`src/rtl/core_pkg.sv`:
```
// Core-wide widths and shared types.
package core_pkg;

  localparam int Xlen = 32;
  localparam int Ilen = 32;

  typedef enum logic {SrcInst, SrcData} mem_src_e;

endpackage

```
`src/rtl/fifo.sv`:
```
// Generic synchronous FIFO; read data is the registered head, visible while rd_valid_o.
// Latency: one cycle from push to rd_valid_o.
// Backpressure: wr_ready_o low when full; a pop on an empty FIFO is ignored.
module fifo #(
  parameter int DepthLog2 = 2,
  parameter int Width     = 8
) (
  input  logic             clk_i,
  input  logic             rst_i,
  input  logic             wr_valid_i,
  output logic             wr_ready_o,
  input  logic [Width-1:0] wr_data_i,
  output logic             rd_valid_o,
  input  logic             rd_ready_i,
  output logic [Width-1:0] rd_data_o
);

  localparam int Depth = 1 << DepthLog2;

  logic [Width-1:0]     mem_q [Depth];
  logic [DepthLog2-1:0] wr_ptr_q;
  logic [DepthLog2-1:0] rd_ptr_q;
  logic [DepthLog2:0]   count_q;
  logic                 push;
  logic                 pop;

  // Occupancy never exceeds Depth, so its MSB alone marks full.
  assign wr_ready_o = !count_q[DepthLog2];
  assign rd_valid_o = (count_q != '0);
  assign rd_data_o  = mem_q[rd_ptr_q];

  assign push = wr_valid_i && wr_ready_o;
  assign pop  = rd_ready_i && rd_valid_o;

  always_ff @(posedge clk_i) begin
    if (rst_i) begin
      wr_ptr_q <= '0;
      rd_ptr_q <= '0;
      count_q  <= '0;
    end else begin
      if (push) wr_ptr_q <= wr_ptr_q + 1'b1;
      if (pop)  rd_ptr_q <= rd_ptr_q + 1'b1;
      case ({push, pop})
        2'b10:   count_q <= count_q + 1'b1;
        2'b01:   count_q <= count_q - 1'b1;
        default: count_q <= count_q;
      endcase
    end
  end

  always_ff @(posedge clk_i) begin
    if (push) mem_q[wr_ptr_q] <= wr_data_i;
  end

endmodule

```
`src/rtl/mem_arbiter.sv`:
```
// Round-robin arbiter sharing one memory port between instruction-fetch and data requesters.
// Latency: zero on both request and response paths (purely combinational muxing).
// Backpressure: mem_ready_i passes to the selected requester; reads stall while the tag queue is full.
module mem_arbiter import core_pkg::*; #(
  parameter int Xlen            = core_pkg::Xlen,
  parameter int Ilen            = core_pkg::Ilen,
  parameter int OutstandingLog2 = 2
) (
  input  logic              clk_i,
  input  logic              rst_i,

  input  logic              inst_valid_i,
  output logic              inst_ready_o,
  input  logic [Xlen-1:0]   inst_addr_i,
  input  logic [Ilen-1:0]   inst_wdata_i,
  input  logic [Ilen/8-1:0] inst_wmask_i,
  output logic [Ilen-1:0]   inst_rdata_o,
  output logic              inst_rvalid_o,

  input  logic              data_valid_i,
  output logic              data_ready_o,
  input  logic [Xlen-1:0]   data_addr_i,
  input  logic [Ilen-1:0]   data_wdata_i,
  input  logic [Ilen/8-1:0] data_wmask_i,
  output logic [Ilen-1:0]   data_rdata_o,
  output logic              data_rvalid_o,

  input  logic              mem_ready_i,
  output logic              mem_valid_o,
  output logic [Xlen-1:0]   mem_addr_o,
  output logic [Ilen-1:0]   mem_wdata_o,
  output logic [Ilen/8-1:0] mem_wmask_o,
  input  logic [Ilen-1:0]   mem_rdata_i,
  input  logic              mem_rvalid_i,

  output logic              err_o
);

  mem_src_e last_q;
  mem_src_e sel;
  mem_src_e head_src;
  logic     any_valid;
  logic     sel_is_read;
  logic     stall;
  logic     accept;
  logic     tag_push;
  logic     tag_full;
  logic     tag_nonempty;
  logic     tag_wr_ready;
  logic     tag_in;
  logic     tag_out;
  logic     err_q;

  // A tie goes to whoever did not win the last accepted transfer.
  always_comb begin
    sel = SrcData;
    if (inst_valid_i && data_valid_i) begin
      sel = (last_q == SrcInst) ? SrcData : SrcInst;
    end else if (inst_valid_i) begin
      sel = SrcInst;
    end
  end

  always_comb begin
    mem_addr_o  = data_addr_i;
    mem_wdata_o = data_wdata_i;
    mem_wmask_o = data_wmask_i;
    if (sel == SrcInst) begin
      mem_addr_o  = inst_addr_i;
      mem_wdata_o = inst_wdata_i;
      mem_wmask_o = inst_wmask_i;
    end
  end

  assign any_valid   = inst_valid_i || data_valid_i;
  assign sel_is_read = (mem_wmask_o == '0);
  // Fullness is registered occupancy; a same-cycle pop does not free a slot.
  assign stall       = tag_full && sel_is_read;

  assign mem_valid_o  = any_valid && !stall;
  assign inst_ready_o = (sel == SrcInst) && mem_ready_i && !stall;
  assign data_ready_o = (sel == SrcData) && mem_ready_i && !stall;

  assign accept   = mem_valid_o && mem_ready_i;
  assign tag_push = accept && sel_is_read;
  assign tag_in   = sel;
  assign tag_full = !tag_wr_ready;

  fifo #(
    .DepthLog2 (OutstandingLog2),
    .Width     (1)
  ) u_tag_q (
    .clk_i      (clk_i),
    .rst_i      (rst_i),
    .wr_valid_i (tag_push),
    .wr_ready_o (tag_wr_ready),
    .wr_data_i  (tag_in),
    .rd_valid_o (tag_nonempty),
    .rd_ready_i (mem_rvalid_i),
    .rd_data_o  (tag_out)
  );

  assign head_src = mem_src_e'(tag_out);

  assign inst_rdata_o  = mem_rdata_i;
  assign data_rdata_o  = mem_rdata_i;
  assign inst_rvalid_o = mem_rvalid_i && tag_nonempty && (head_src == SrcInst);
  assign data_rvalid_o = mem_rvalid_i && tag_nonempty && (head_src == SrcData);

  always_ff @(posedge clk_i) begin
    if (rst_i) begin
      last_q <= SrcInst;
      err_q  <= 1'b0;
    end else begin
      if (accept) last_q <= sel;
      // A response with nothing outstanding is dropped and flagged until reset.
      if (mem_rvalid_i && !tag_nonempty) err_q <= 1'b1;
    end
  end

  assign err_o = err_q;

endmodule
```
`config.mk`:
```
export PLATFORM = ihp-sg13g2
export DESIGN_NAME = mem_arbiter
export DESIGN_NICKNAME = d
export VERILOG_FILES = /design/src/rtl/core_pkg.sv /design/src/rtl/fifo.sv /design/src/rtl/mem_arbiter.sv
export SDC_FILE = /design/constraint.sdc
export NUM_CORES = 1
export LEC_CHECK = 0
export BUFFER_PORTS_ARGS = -buffer_cell sg13g2_buf_2
export CORE_MARGIN = 25
export CORE_UTILIZATION = 36
export DETAILED_ROUTE_END_ITERATION = 8
export PLACE_DENSITY = 0.94
export SLEW_MARGIN = 20
export SYNTH_ARGS = -nofsm -noshare
export SYNTH_HDL_FRONTEND = slang
export SYNTH_SLANG_ARGS = --single-unit
```
`constraint.sdc`:
```
create_clock -name clk_i -period 3.1 [get_ports clk_i]
set_input_delay 0.62 -clock clk_i [delete_from_list [all_inputs] [get_ports clk_i]]
set_output_delay 0.62 -clock clk_i [all_outputs]
set_load 0.03 [all_outputs]
```
==> results_dict.tcl, run 1 <==
set metrics [dict create \
    powerDensity_nw_per_um2 158 \
    hold_class "flip-flop to flip-flop" \
    grt_max_degree 9 \
    num_vias 2282 \
    netlist_area_um2 3370 \
    chipWidth_um 147 \
    cts_hold_buf 0 \
    status "complete, no violations" \
    core_area_um2 9070 \
    crit_chain "buf_2 > nand2b_1 > nand2_1 > buf_2 > buf_1 > mux2_1 > buf_2" \
    gp_congestion 0.709 \
    cts_made_buffers 5 \
    port_buffers 215 \
    worst_pin_slew_ns 0.300 \
    layout.nets 590 \
    place_hpwl_mm 14.7 \
    relSlewSlack 0.880 \
    syn_inst 240 \
    taps 0 \
    fin_util 0.558 \
    fmax_ghz 0.411 \
    finalClockSkew_ns 0.00330 \
    wl_metal4_um 215 \
    clock-sinks 15 \
    initial_core_util 0.372 \
    cap_violations 0 \
    clock-root-buffer "buf_4" \
    end_kind "output port" \
    h-tree-depth 2 \
    crit_fanout 8 \
    slowest_stage "buf_1" \
    dieHeight_um 147 \
    cts_setup_buffers 0 \
    crit_type "input port to output port" \
    clockBufferDepth 2 \
    drtIter0Drc 134 \
    ys_types 29 \
    clk_pin_slew_ns 0.04 \
    first_pass_iters 4 \
    grt_pass1_wl_mm 20.8 \
    row_count 25 \
    ys_seq_area_frac 0.218 \
    grt_setup_unrepaired "false" \
    drv_slew 0 \
    multi_input_area_um2 2030 \
    finalCriticalPeriod_ns 2.43 \
    drv_fanout 0 \
    leakage_nw 290 \
    crit_path_max_incr_delay_ns 0.24 \
    grtUsageTotal 0.0934 \
    clk_latency_ns 0.18 \
    fin_tns_setup_ns 0 \
    finalCritPeriodShare 0.784 \
    drc 0 \
    fillers 507 \
    synthToLayoutAreaGrowth_pct 50.1 \
    num_antenna_cells 0 \
    dr_wl_metal3_mm 8.17 \
    critical_path_arrival_ns 1.81 \
    postRouteAntennaNets 0 \
    seq_area_um2 735 \
    die_area_um2 21500 \
    critPathMostFrequentCell "buf_2" \
    yosysTopAreaCell "mux2_1" \
    overflow 0 \
    synth_area_leaders "mux2_1 (38%), dfrbpq_1 (22%), buf_1 (16%)" \
    routed_wl_mm 15.9 \
    yosys_warnings 1 \
    grt_pass1_vias 2200 \
    peakVddDrop_uv 2070 \
    wl_per_cell_um 38.4 \
    worstSetupStartpointType "input port" \
    hold_violations 0 \
    cts_resized 0 \
    setup_viol 0 \
    drt-metal2-wl_mm 7.54 \
    io_pins 312 \
    ys_seq_elements 15 \
    synth.avg_cell_area_um2 14.1 \
    synth_top_area_frac 0.382 \
    avgViaCountPerCell 5.50 \
    cts_tree "done" \
    antenna_found_initial 0 \
    required_ns 2.48 \
    layout-drive-gt1-share 0.547 \
]
## metal layers
layer   global-route usage  vias up  share of wire
Metal1                   -     1112              -
Metal2               0.214     1110           0.47
Metal3               0.164       60           0.51
Metal4            0.000852        0          0.014
Metal5                   0        -              0
## through the flow
| stage | hold WS [ns] | instance area (um2) | setup WS (ns) | total power, W | cells |
|---|---|---|---|---|---|
| 2_1_floorplan | 0.268 | 3470 | 1.10 | 0.000594 | 254 |
| 3_3_place_gp | 0.277 | 4980 | 0.751 | 0.000682 | 409 |
| 3_5_place_dp | 0.291 | 4980 | 0.689 | 0.000692 | 409 |
| 4_1_cts | 0.300 | 5060 | 0.686 | 0.000802 | 415 |
| 5_1_grt | 0.324 | 5060 | 0.591 | 0.000838 | 415 |
| 6_report | 0.299 | 5060 | 0.669 | 0.000800 | 415 |
## final timing paths
path | slack, ns | from | to | depth (start not counted)
max reg2reg | 1.81 | last_q | u_tag_q.mem_q[1] | 6
max | 0.67 | data_valid_i | mem_addr_o[31] | 7
min | 0.30 | err_o | err_o | 2
min reg2reg | 0.30 | err_o | err_o | 2
## report_power, final
group / internal (W) / total [W] / switching [W]
combinational: 0.000183 / 0.000382 / 0.000199
sequential: 0.000299 / 0.000310 / 0.0000111
clock: 0.0000600 / 0.000108 / 0.0000475
## cell usage in the layout (no fill, tap or decap)
cell type    n
dfrbpq_1    15
xnor2_1      5
and3_1       2
nor2_1      12
a21oi_1      8
nor4_2       1
nand3b_1     1
mux2_1      71
buf_4        5
mux2_2       1
a21o_1       4
nor3_1       1
nand2b_1     3
a21oi_2      1
nor2b_1      6
nand3_1      6
a221oi_1     2
buf_1       13
buf_2      217
a22oi_1      1
nor4_1       2
mux4_1       1
or4_2        1
or2_2        1
nand2_1      5
tiehi       15
nand4_1      3
inv_1        9
and2_1       3
## cells in the mapped netlist
master    number
or4_2          1
nor4_2         1
nand2b_1       3
inv_1          8
and3_1         2
a22oi_1        1
nand3b_1       1
nor2_1        12
mux2_1        71
a21o_1         4
dfrbpq_1      15
tiehi          1
mux2_2         1
nand4_1        3
a21oi_2        1
a221oi_1       2
a21oi_1        8
nand3_1        6
mux4_1         1
buf_4          1
buf_2          1
nand2_1        5
nor4_1         2
buf_1         73
nor3_1         1
or2_2          1
nor2b_1        6
xnor2_1        5
and2_1         3
## worst max-delay path: cells and delay by family
kind	cells	cell delay, ns
buffers and inverters	4	0.64
AND/OR/NAND/NOR	2	0.32
multiplexers	1	0.22
## area by class of cell
| class | count | share of cell area |
|---|---|---|
| Sequential cell | 15 | 0.145 |
| Timing Repair Buffer | 230 | 0.408 |
| Tie cell | 15 | 0.0215 |
| Inverter | 8 | 0.00860 |
| Clock buffer | 5 | 0.0143 |
| Clock inverter | 1 | 0.00108 |
| Multi-Input combinational cell | 141 | 0.402 |
## logic make-up after synthesis
family,Yosys count,synth area share
and+or+nand+nor,47,0.130
muxes,73,0.399
other,1,0.00215
DFF,15,0.218
xor gates and xnor gates,5,0.0215
buffers and inverters,83,0.177
AOI/OAI and AO/OA,16,0.0527
Note: power is estimated with default switching activity, not from simulation.
==> run 2: changes to the inputs <==
Settings changed: ABC_AREA set to 1, CORE_UTILIZATION 36 to 30, PLACE_DENSITY 0.94 to 0.84.
Clock period 3.1 ns to 2.05 ns, I/O delays scaled along.
==> results_dict.tcl, run 2 <==
set metrics [dict create \
    wl_per_cell_um 34.8 \
    initial_core_util 0.315 \
    postRouteAntennaNets 0 \
    cts_setup_buffers 0 \
    place_hpwl_mm 14.5 \
    worst_pin_slew_ns 0.249 \
    gp_congestion 0.653 \
    powerDensity_nw_per_um2 251 \
    crit_type "input port to output port" \
    multi_input_area_um2 1990 \
    dieHeight_um 157 \
    drc 0 \
    avgViaCountPerCell 5.22 \
    drv_fanout 0 \
    clock-root-buffer "buf_4" \
    grt_pass1_wl_mm 20.6 \
    drtIter0Drc 164 \
    h-tree-depth 2 \
    hold_violations 0 \
    drv_slew 0 \
    first_pass_iters 4 \
    dr_wl_metal3_mm 6.99 \
    ys_seq_elements 15 \
    synth_area_leaders "mux2_1 (34%), dfrbpq_1 (22%), buf_1 (15%)" \
    yosys_warnings 1 \
    fin_tns_setup_ns 0 \
    critical_path_arrival_ns 1.49 \
    yosys_most_used_dff "dfrbpq_1" \
    worstSetupStartpointType "input port" \
    routed_wl_mm 15.6 \
    relSlewSlack 0.901 \
    cap_violations 0 \
    grt_max_degree 9 \
    num_vias 2340 \
    synth_common_cells "buf_1 (72), mux2_1 (64), nand2_1 (30)" \
    die_area_um2 24500 \
    required_ns 1.64 \
    clock-sinks 15 \
    row_count 27 \
    drt-metal2-wl_mm 8.34 \
    fmax_ghz 0.527 \
    seq_area_um2 735 \
    cts_hold_buf 0 \
    io_pins 312 \
    grt_pass1_vias 2494 \
    taps 0 \
    synthToLayoutAreaGrowth_pct 49.4 \
    clk_latency_ns 0.18 \
    port_buffers 215 \
    chipWidth_um 157 \
    end_kind "output port" \
    final_common_cell "buf_2" \
    setup_viol 0 \
    grt_setup_unrepaired "false" \
    core_area_um2 10800 \
    num_antenna_cells 0 \
    cts_tree "done" \
    hold_class "flip-flop to flip-flop" \
    fin_area_um2 5090 \
    finalCriticalPeriod_ns 1.90 \
    wl_metal4_um 241 \
    finalClockSkew_ns 0.00270 \
    dr.max_layer_used "Metal5" \
    grtUsageTotal 0.0808 \
    layout-drive-gt1-share 0.518 \
    fillers 670 \
    yosysTopAreaCell "mux2_1" \
    antenna_found_initial 0 \
    ys_seq_area_frac 0.216 \
    status "complete, no violations" \
    peakVddDrop_uv 2510 \
    cts_made_buffers 5 \
    synth_top_area_frac 0.341 \
    placed_area_um2 5020 \
    synth.avg_cell_area_um2 12.6 \
    final_cell_mix "buf_2 (219), mux2_1 (64), nand2_1 (30), nor2_1 (20), inv_1 (19)" \
    ys_types 21 \
    leakage_nw 392 \
    clk_pin_slew_ns 0.04 \
    finalCritPeriodShare 0.926 \
    syn_inst 271 \
    clockBufferDepth 2 \
    cts_resized 0 \
    crit_fanout 8 \
    yosysMostFrequentCell "buf_1" \
    netlist_area_um2 3410 \
    layout.nets 623 \
    overflow 0 \
]
==> run 2: logic make-up (layout without fill, tap and decap cells) <==
group | count (synthesis) | in the layout | share of synthesized area
buffers and inverters | 93 | 256 | 0.199
and+or+nand+nor | 83 | 83 | 0.201
muxes | 64 | 64 | 0.341
AOI/OAI and AO/OA | 15 | 15 | 0.0415
DFF | 15 | 15 | 0.216
other | 1 | 15 | 0.00213
==> run 2: per-stage QoR <==
step | hold WS [ns] | utilization | setup WS (ns) | power [W] | std cells
2_1_floorplan | 0.269 | - | 0.337 | 0.000959 | 285
3_3_place_gp | 0.284 | 0.463 | 0.228 | 0.00111 | 442
3_5_place_dp | 0.290 | 0.463 | 0.172 | 0.00113 | 442
4_1_cts | 0.301 | 0.470 | 0.163 | 0.00129 | 448
5_1_grt | 0.324 | 0.470 | 0.0674 | 0.00135 | 448
6_report | 0.297 | 0.470 | 0.151 | 0.00128 | 448
==> run 2: layout make-up <==
| class | count | share of cell area |
|---|---|---|
| clock inverter | 1 | 0.00107 |
| multi-input combinational | 162 | 0.390 |
| inverter | 19 | 0.0214 |
| sequential | 15 | 0.144 |
| clock buffer | 5 | 0.0143 |
| timing repair buffer | 231 | 0.407 |
| tie | 15 | 0.0214 |
==> run 2: final timing paths <==
kind / start / end / slack (ns) / cells after the start
hold / removal: err_o / err_o / 0.30 / 2
setup reg to reg: last_q / u_tag_q.mem_q[0] / 0.51 / 13
setup / recovery: data_valid_i / mem_addr_o[11] / 0.15 / 7
hold reg to reg: err_o / err_o / 0.30 / 2
==> run 2: where the power goes <==
| part | internal (W) | switching (W) | total [W] |
|---|---|---|---|
| sequential | 0.000475 | 0.0000232 | 0.000498 |
| combinational | 0.000275 | 0.000349 | 0.000624 |
| clock | 0.0000906 | 0.0000677 | 0.000159 |
==> run 2: critical path, stage by stage <==
cell and delay [ns]:
buf_2 0.08, nand2_2 0.11, nand2_2 0.11, buf_1 0.20, buf_1 0.24, mux2_1 0.21, buf_2 0.12
==> run 2: metal layers <==
| layer | up-vias | GRT usage |
|---|---|---|
| Metal1 | 1178 | - |
| Metal2 | 1094 | 0.199 |
| Metal3 | 66 | 0.129 |
| Metal4 | 2 | 0.00282 |
| Metal5 | - | 0 |
==> run 3: changes to the inputs <==
Settings changed: CORE_ASPECT_RATIO set to 0.5, CORE_UTILIZATION 30 to 36, PLACE_DENSITY 0.84 to 0.94.
Clock period 2.05 ns to 2.43 ns, I/O delays scaled along.
==> results_dict.tcl, run 3 (synthesis gave the netlist of run 2 again) <==
set metrics [dict create \
    status "complete, no violations" \
    total_power_w 0.00108 \
    worst_pin_slew_ns 0.249 \
    grt_setup_unrepaired "false" \
    finalClockSkew_ns 0.00214 \
    clock-sinks 15 \
    grt_pass1_vias 2454 \
    drv_slew 0 \
    drv_fanout 0 \
    peakVddDrop_uv 1920 \
    chipWidth_um 188 \
    critical_path_arrival_ns 1.61 \
    cts_tree "done" \
    synthToLayoutAreaGrowth_pct 49.3 \
    final_common_cell "buf_2" \
    h-tree-depth 2 \
    cts_hold_buf 0 \
    core_area_um2 8790 \
    critPathMostFrequentCell "buf_2" \
    r2r_start "last_q" \
    clock-root-buffer "buf_4" \
    fin_tns_setup_ns 0 \
    num_vias 2320 \
    wl_per_cell_um 34.1 \
    powerDensity_nw_per_um2 212 \
    antenna_found_initial 0 \
    r2r_setup_slack_ns 0.77 \
    hold_violations 0 \
    grt_pass1_wl_mm 21.0 \
    worstSetupStartpointType "input port" \
    avgViaCountPerCell 5.18 \
    port_buffers 215 \
    row_count 17 \
    clk_latency_ns 0.18 \
    drc 0 \
    clk_pin_slew_ns 0.04 \
    io_pins 312 \
    cts_setup_buffers 0 \
    finalCriticalPeriod_ns 2.10 \
    crit_chain "buf_2 > nand2_2 > nand2_2 > buf_1 > buf_2 > buf_1 > mux2_1 > buf_2" \
    layout.nets 623 \
    drtIter0Drc 135 \
    cts_resized 0 \
    finalCritPeriodShare 0.864 \
    hold_class "flip-flop to flip-flop" \
    routed_wl_mm 15.3 \
    min_path_cells 2 \
    cts_made_buffers 5 \
    place_hpwl_mm 14.1 \
    slowest_stage "buf_1" \
    postRouteAntennaNets 0 \
    crit_type "input port to output port" \
    holdPathEnd "u_tag_q.mem_q[1]" \
    fmax_ghz 0.476 \
    final_cell_mix "buf_2 (218), mux2_1 (64), nand2_1 (30), nor2_1 (20), inv_1 (19)" \
    layout-drive-gt1-share 0.516 \
    first_pass_iters 4 \
    num_antenna_cells 0 \
    clockBufferDepth 2 \
    r2r_end "u_tag_q.mem_q[1]" \
    relSlewSlack 0.901 \
    crit_fanout 8 \
    dieHeight_um 119 \
    grtUsageTotal 0.0869 \
    leakage_nw 273 \
    taps 0 \
    initial_core_util 0.388 \
    min_from "u_tag_q.mem_q[1]" \
    grt_max_degree 9 \
    crit_path_max_incr_delay_ns 0.21 \
    gp_congestion 0.606 \
    overflow 0 \
    r2r_cells 12 \
    setup_viol 0 \
    end_kind "output port" \
    required_ns 1.94 \
    cap_violations 0 \
    die_area_um2 22300 \
]
run 3: report_power, final:
| part | switching (W) | internal, W |
|---|---|---|
| sequential | 0.0000191 | 0.000400 |
| combinational | 0.000292 | 0.000232 |
| clock | 0.0000601 | 0.0000765 |
| total | 0.000371 | 0.000709 |
run 3: layout make-up:
class | instances | area [um2]
repair buffers | 231 | 2070
inverters | 19 | 109
flip-flops and latches | 15 | 735
multi-input cells | 162 | 1990
tie cells | 15 | 109
clock buffers | 5 | 72.6
clock inverters | 1 | 5.44
fillers | 486 | 3700
run 3: per-layer routing:
layer | share of wire | global-route usage | routed length, um
Metal5 | 0 | 0 | 0
Metal3 | 0.37 | 0.119 | 5610
Metal4 | 0.013 | 0.00101 | 195
Metal2 | 0.62 | 0.244 | 9490
run 3: worst max-delay path by stage:
stage | startpoint | endpoint | cells past startpoint
global route | data_valid_i | mem_addr_o[16] | 8
global placement | data_valid_i | mem_wdata_o[21] | 8
floorplan | data_valid_i | mem_addr_o[0] | 6
detailed placement | data_valid_i | mem_addr_o[16] | 8
finish | data_valid_i | mem_addr_o[16] | 8
CTS | data_valid_i | mem_addr_o[16] | 8
run 3: critical path: cells and delay by family:
family	cells	cell delay, ns
simple gates	2	0.21
buf+inv	5	0.71
mux	1	0.21
run 3: metrics by stage:
| stage | instances | cell area, um2 | worst slack [ns] | utilization | hold WS, ns |
|---|---|---|---|---|---|
| finish | 448 | 5090 | 0.331 | 0.579 | 0.293 |
| global route | 448 | 5090 | 0.216 | 0.579 | 0.321 |
| CTS | 448 | 5090 | 0.342 | 0.579 | 0.296 |
| detailed placement | 442 | 5010 | 0.348 | 0.570 | 0.286 |
| global placement | 442 | 5010 | 0.410 | 0.570 | 0.287 |
| floorplan | 285 | 3510 | 0.565 | - | 0.269 |
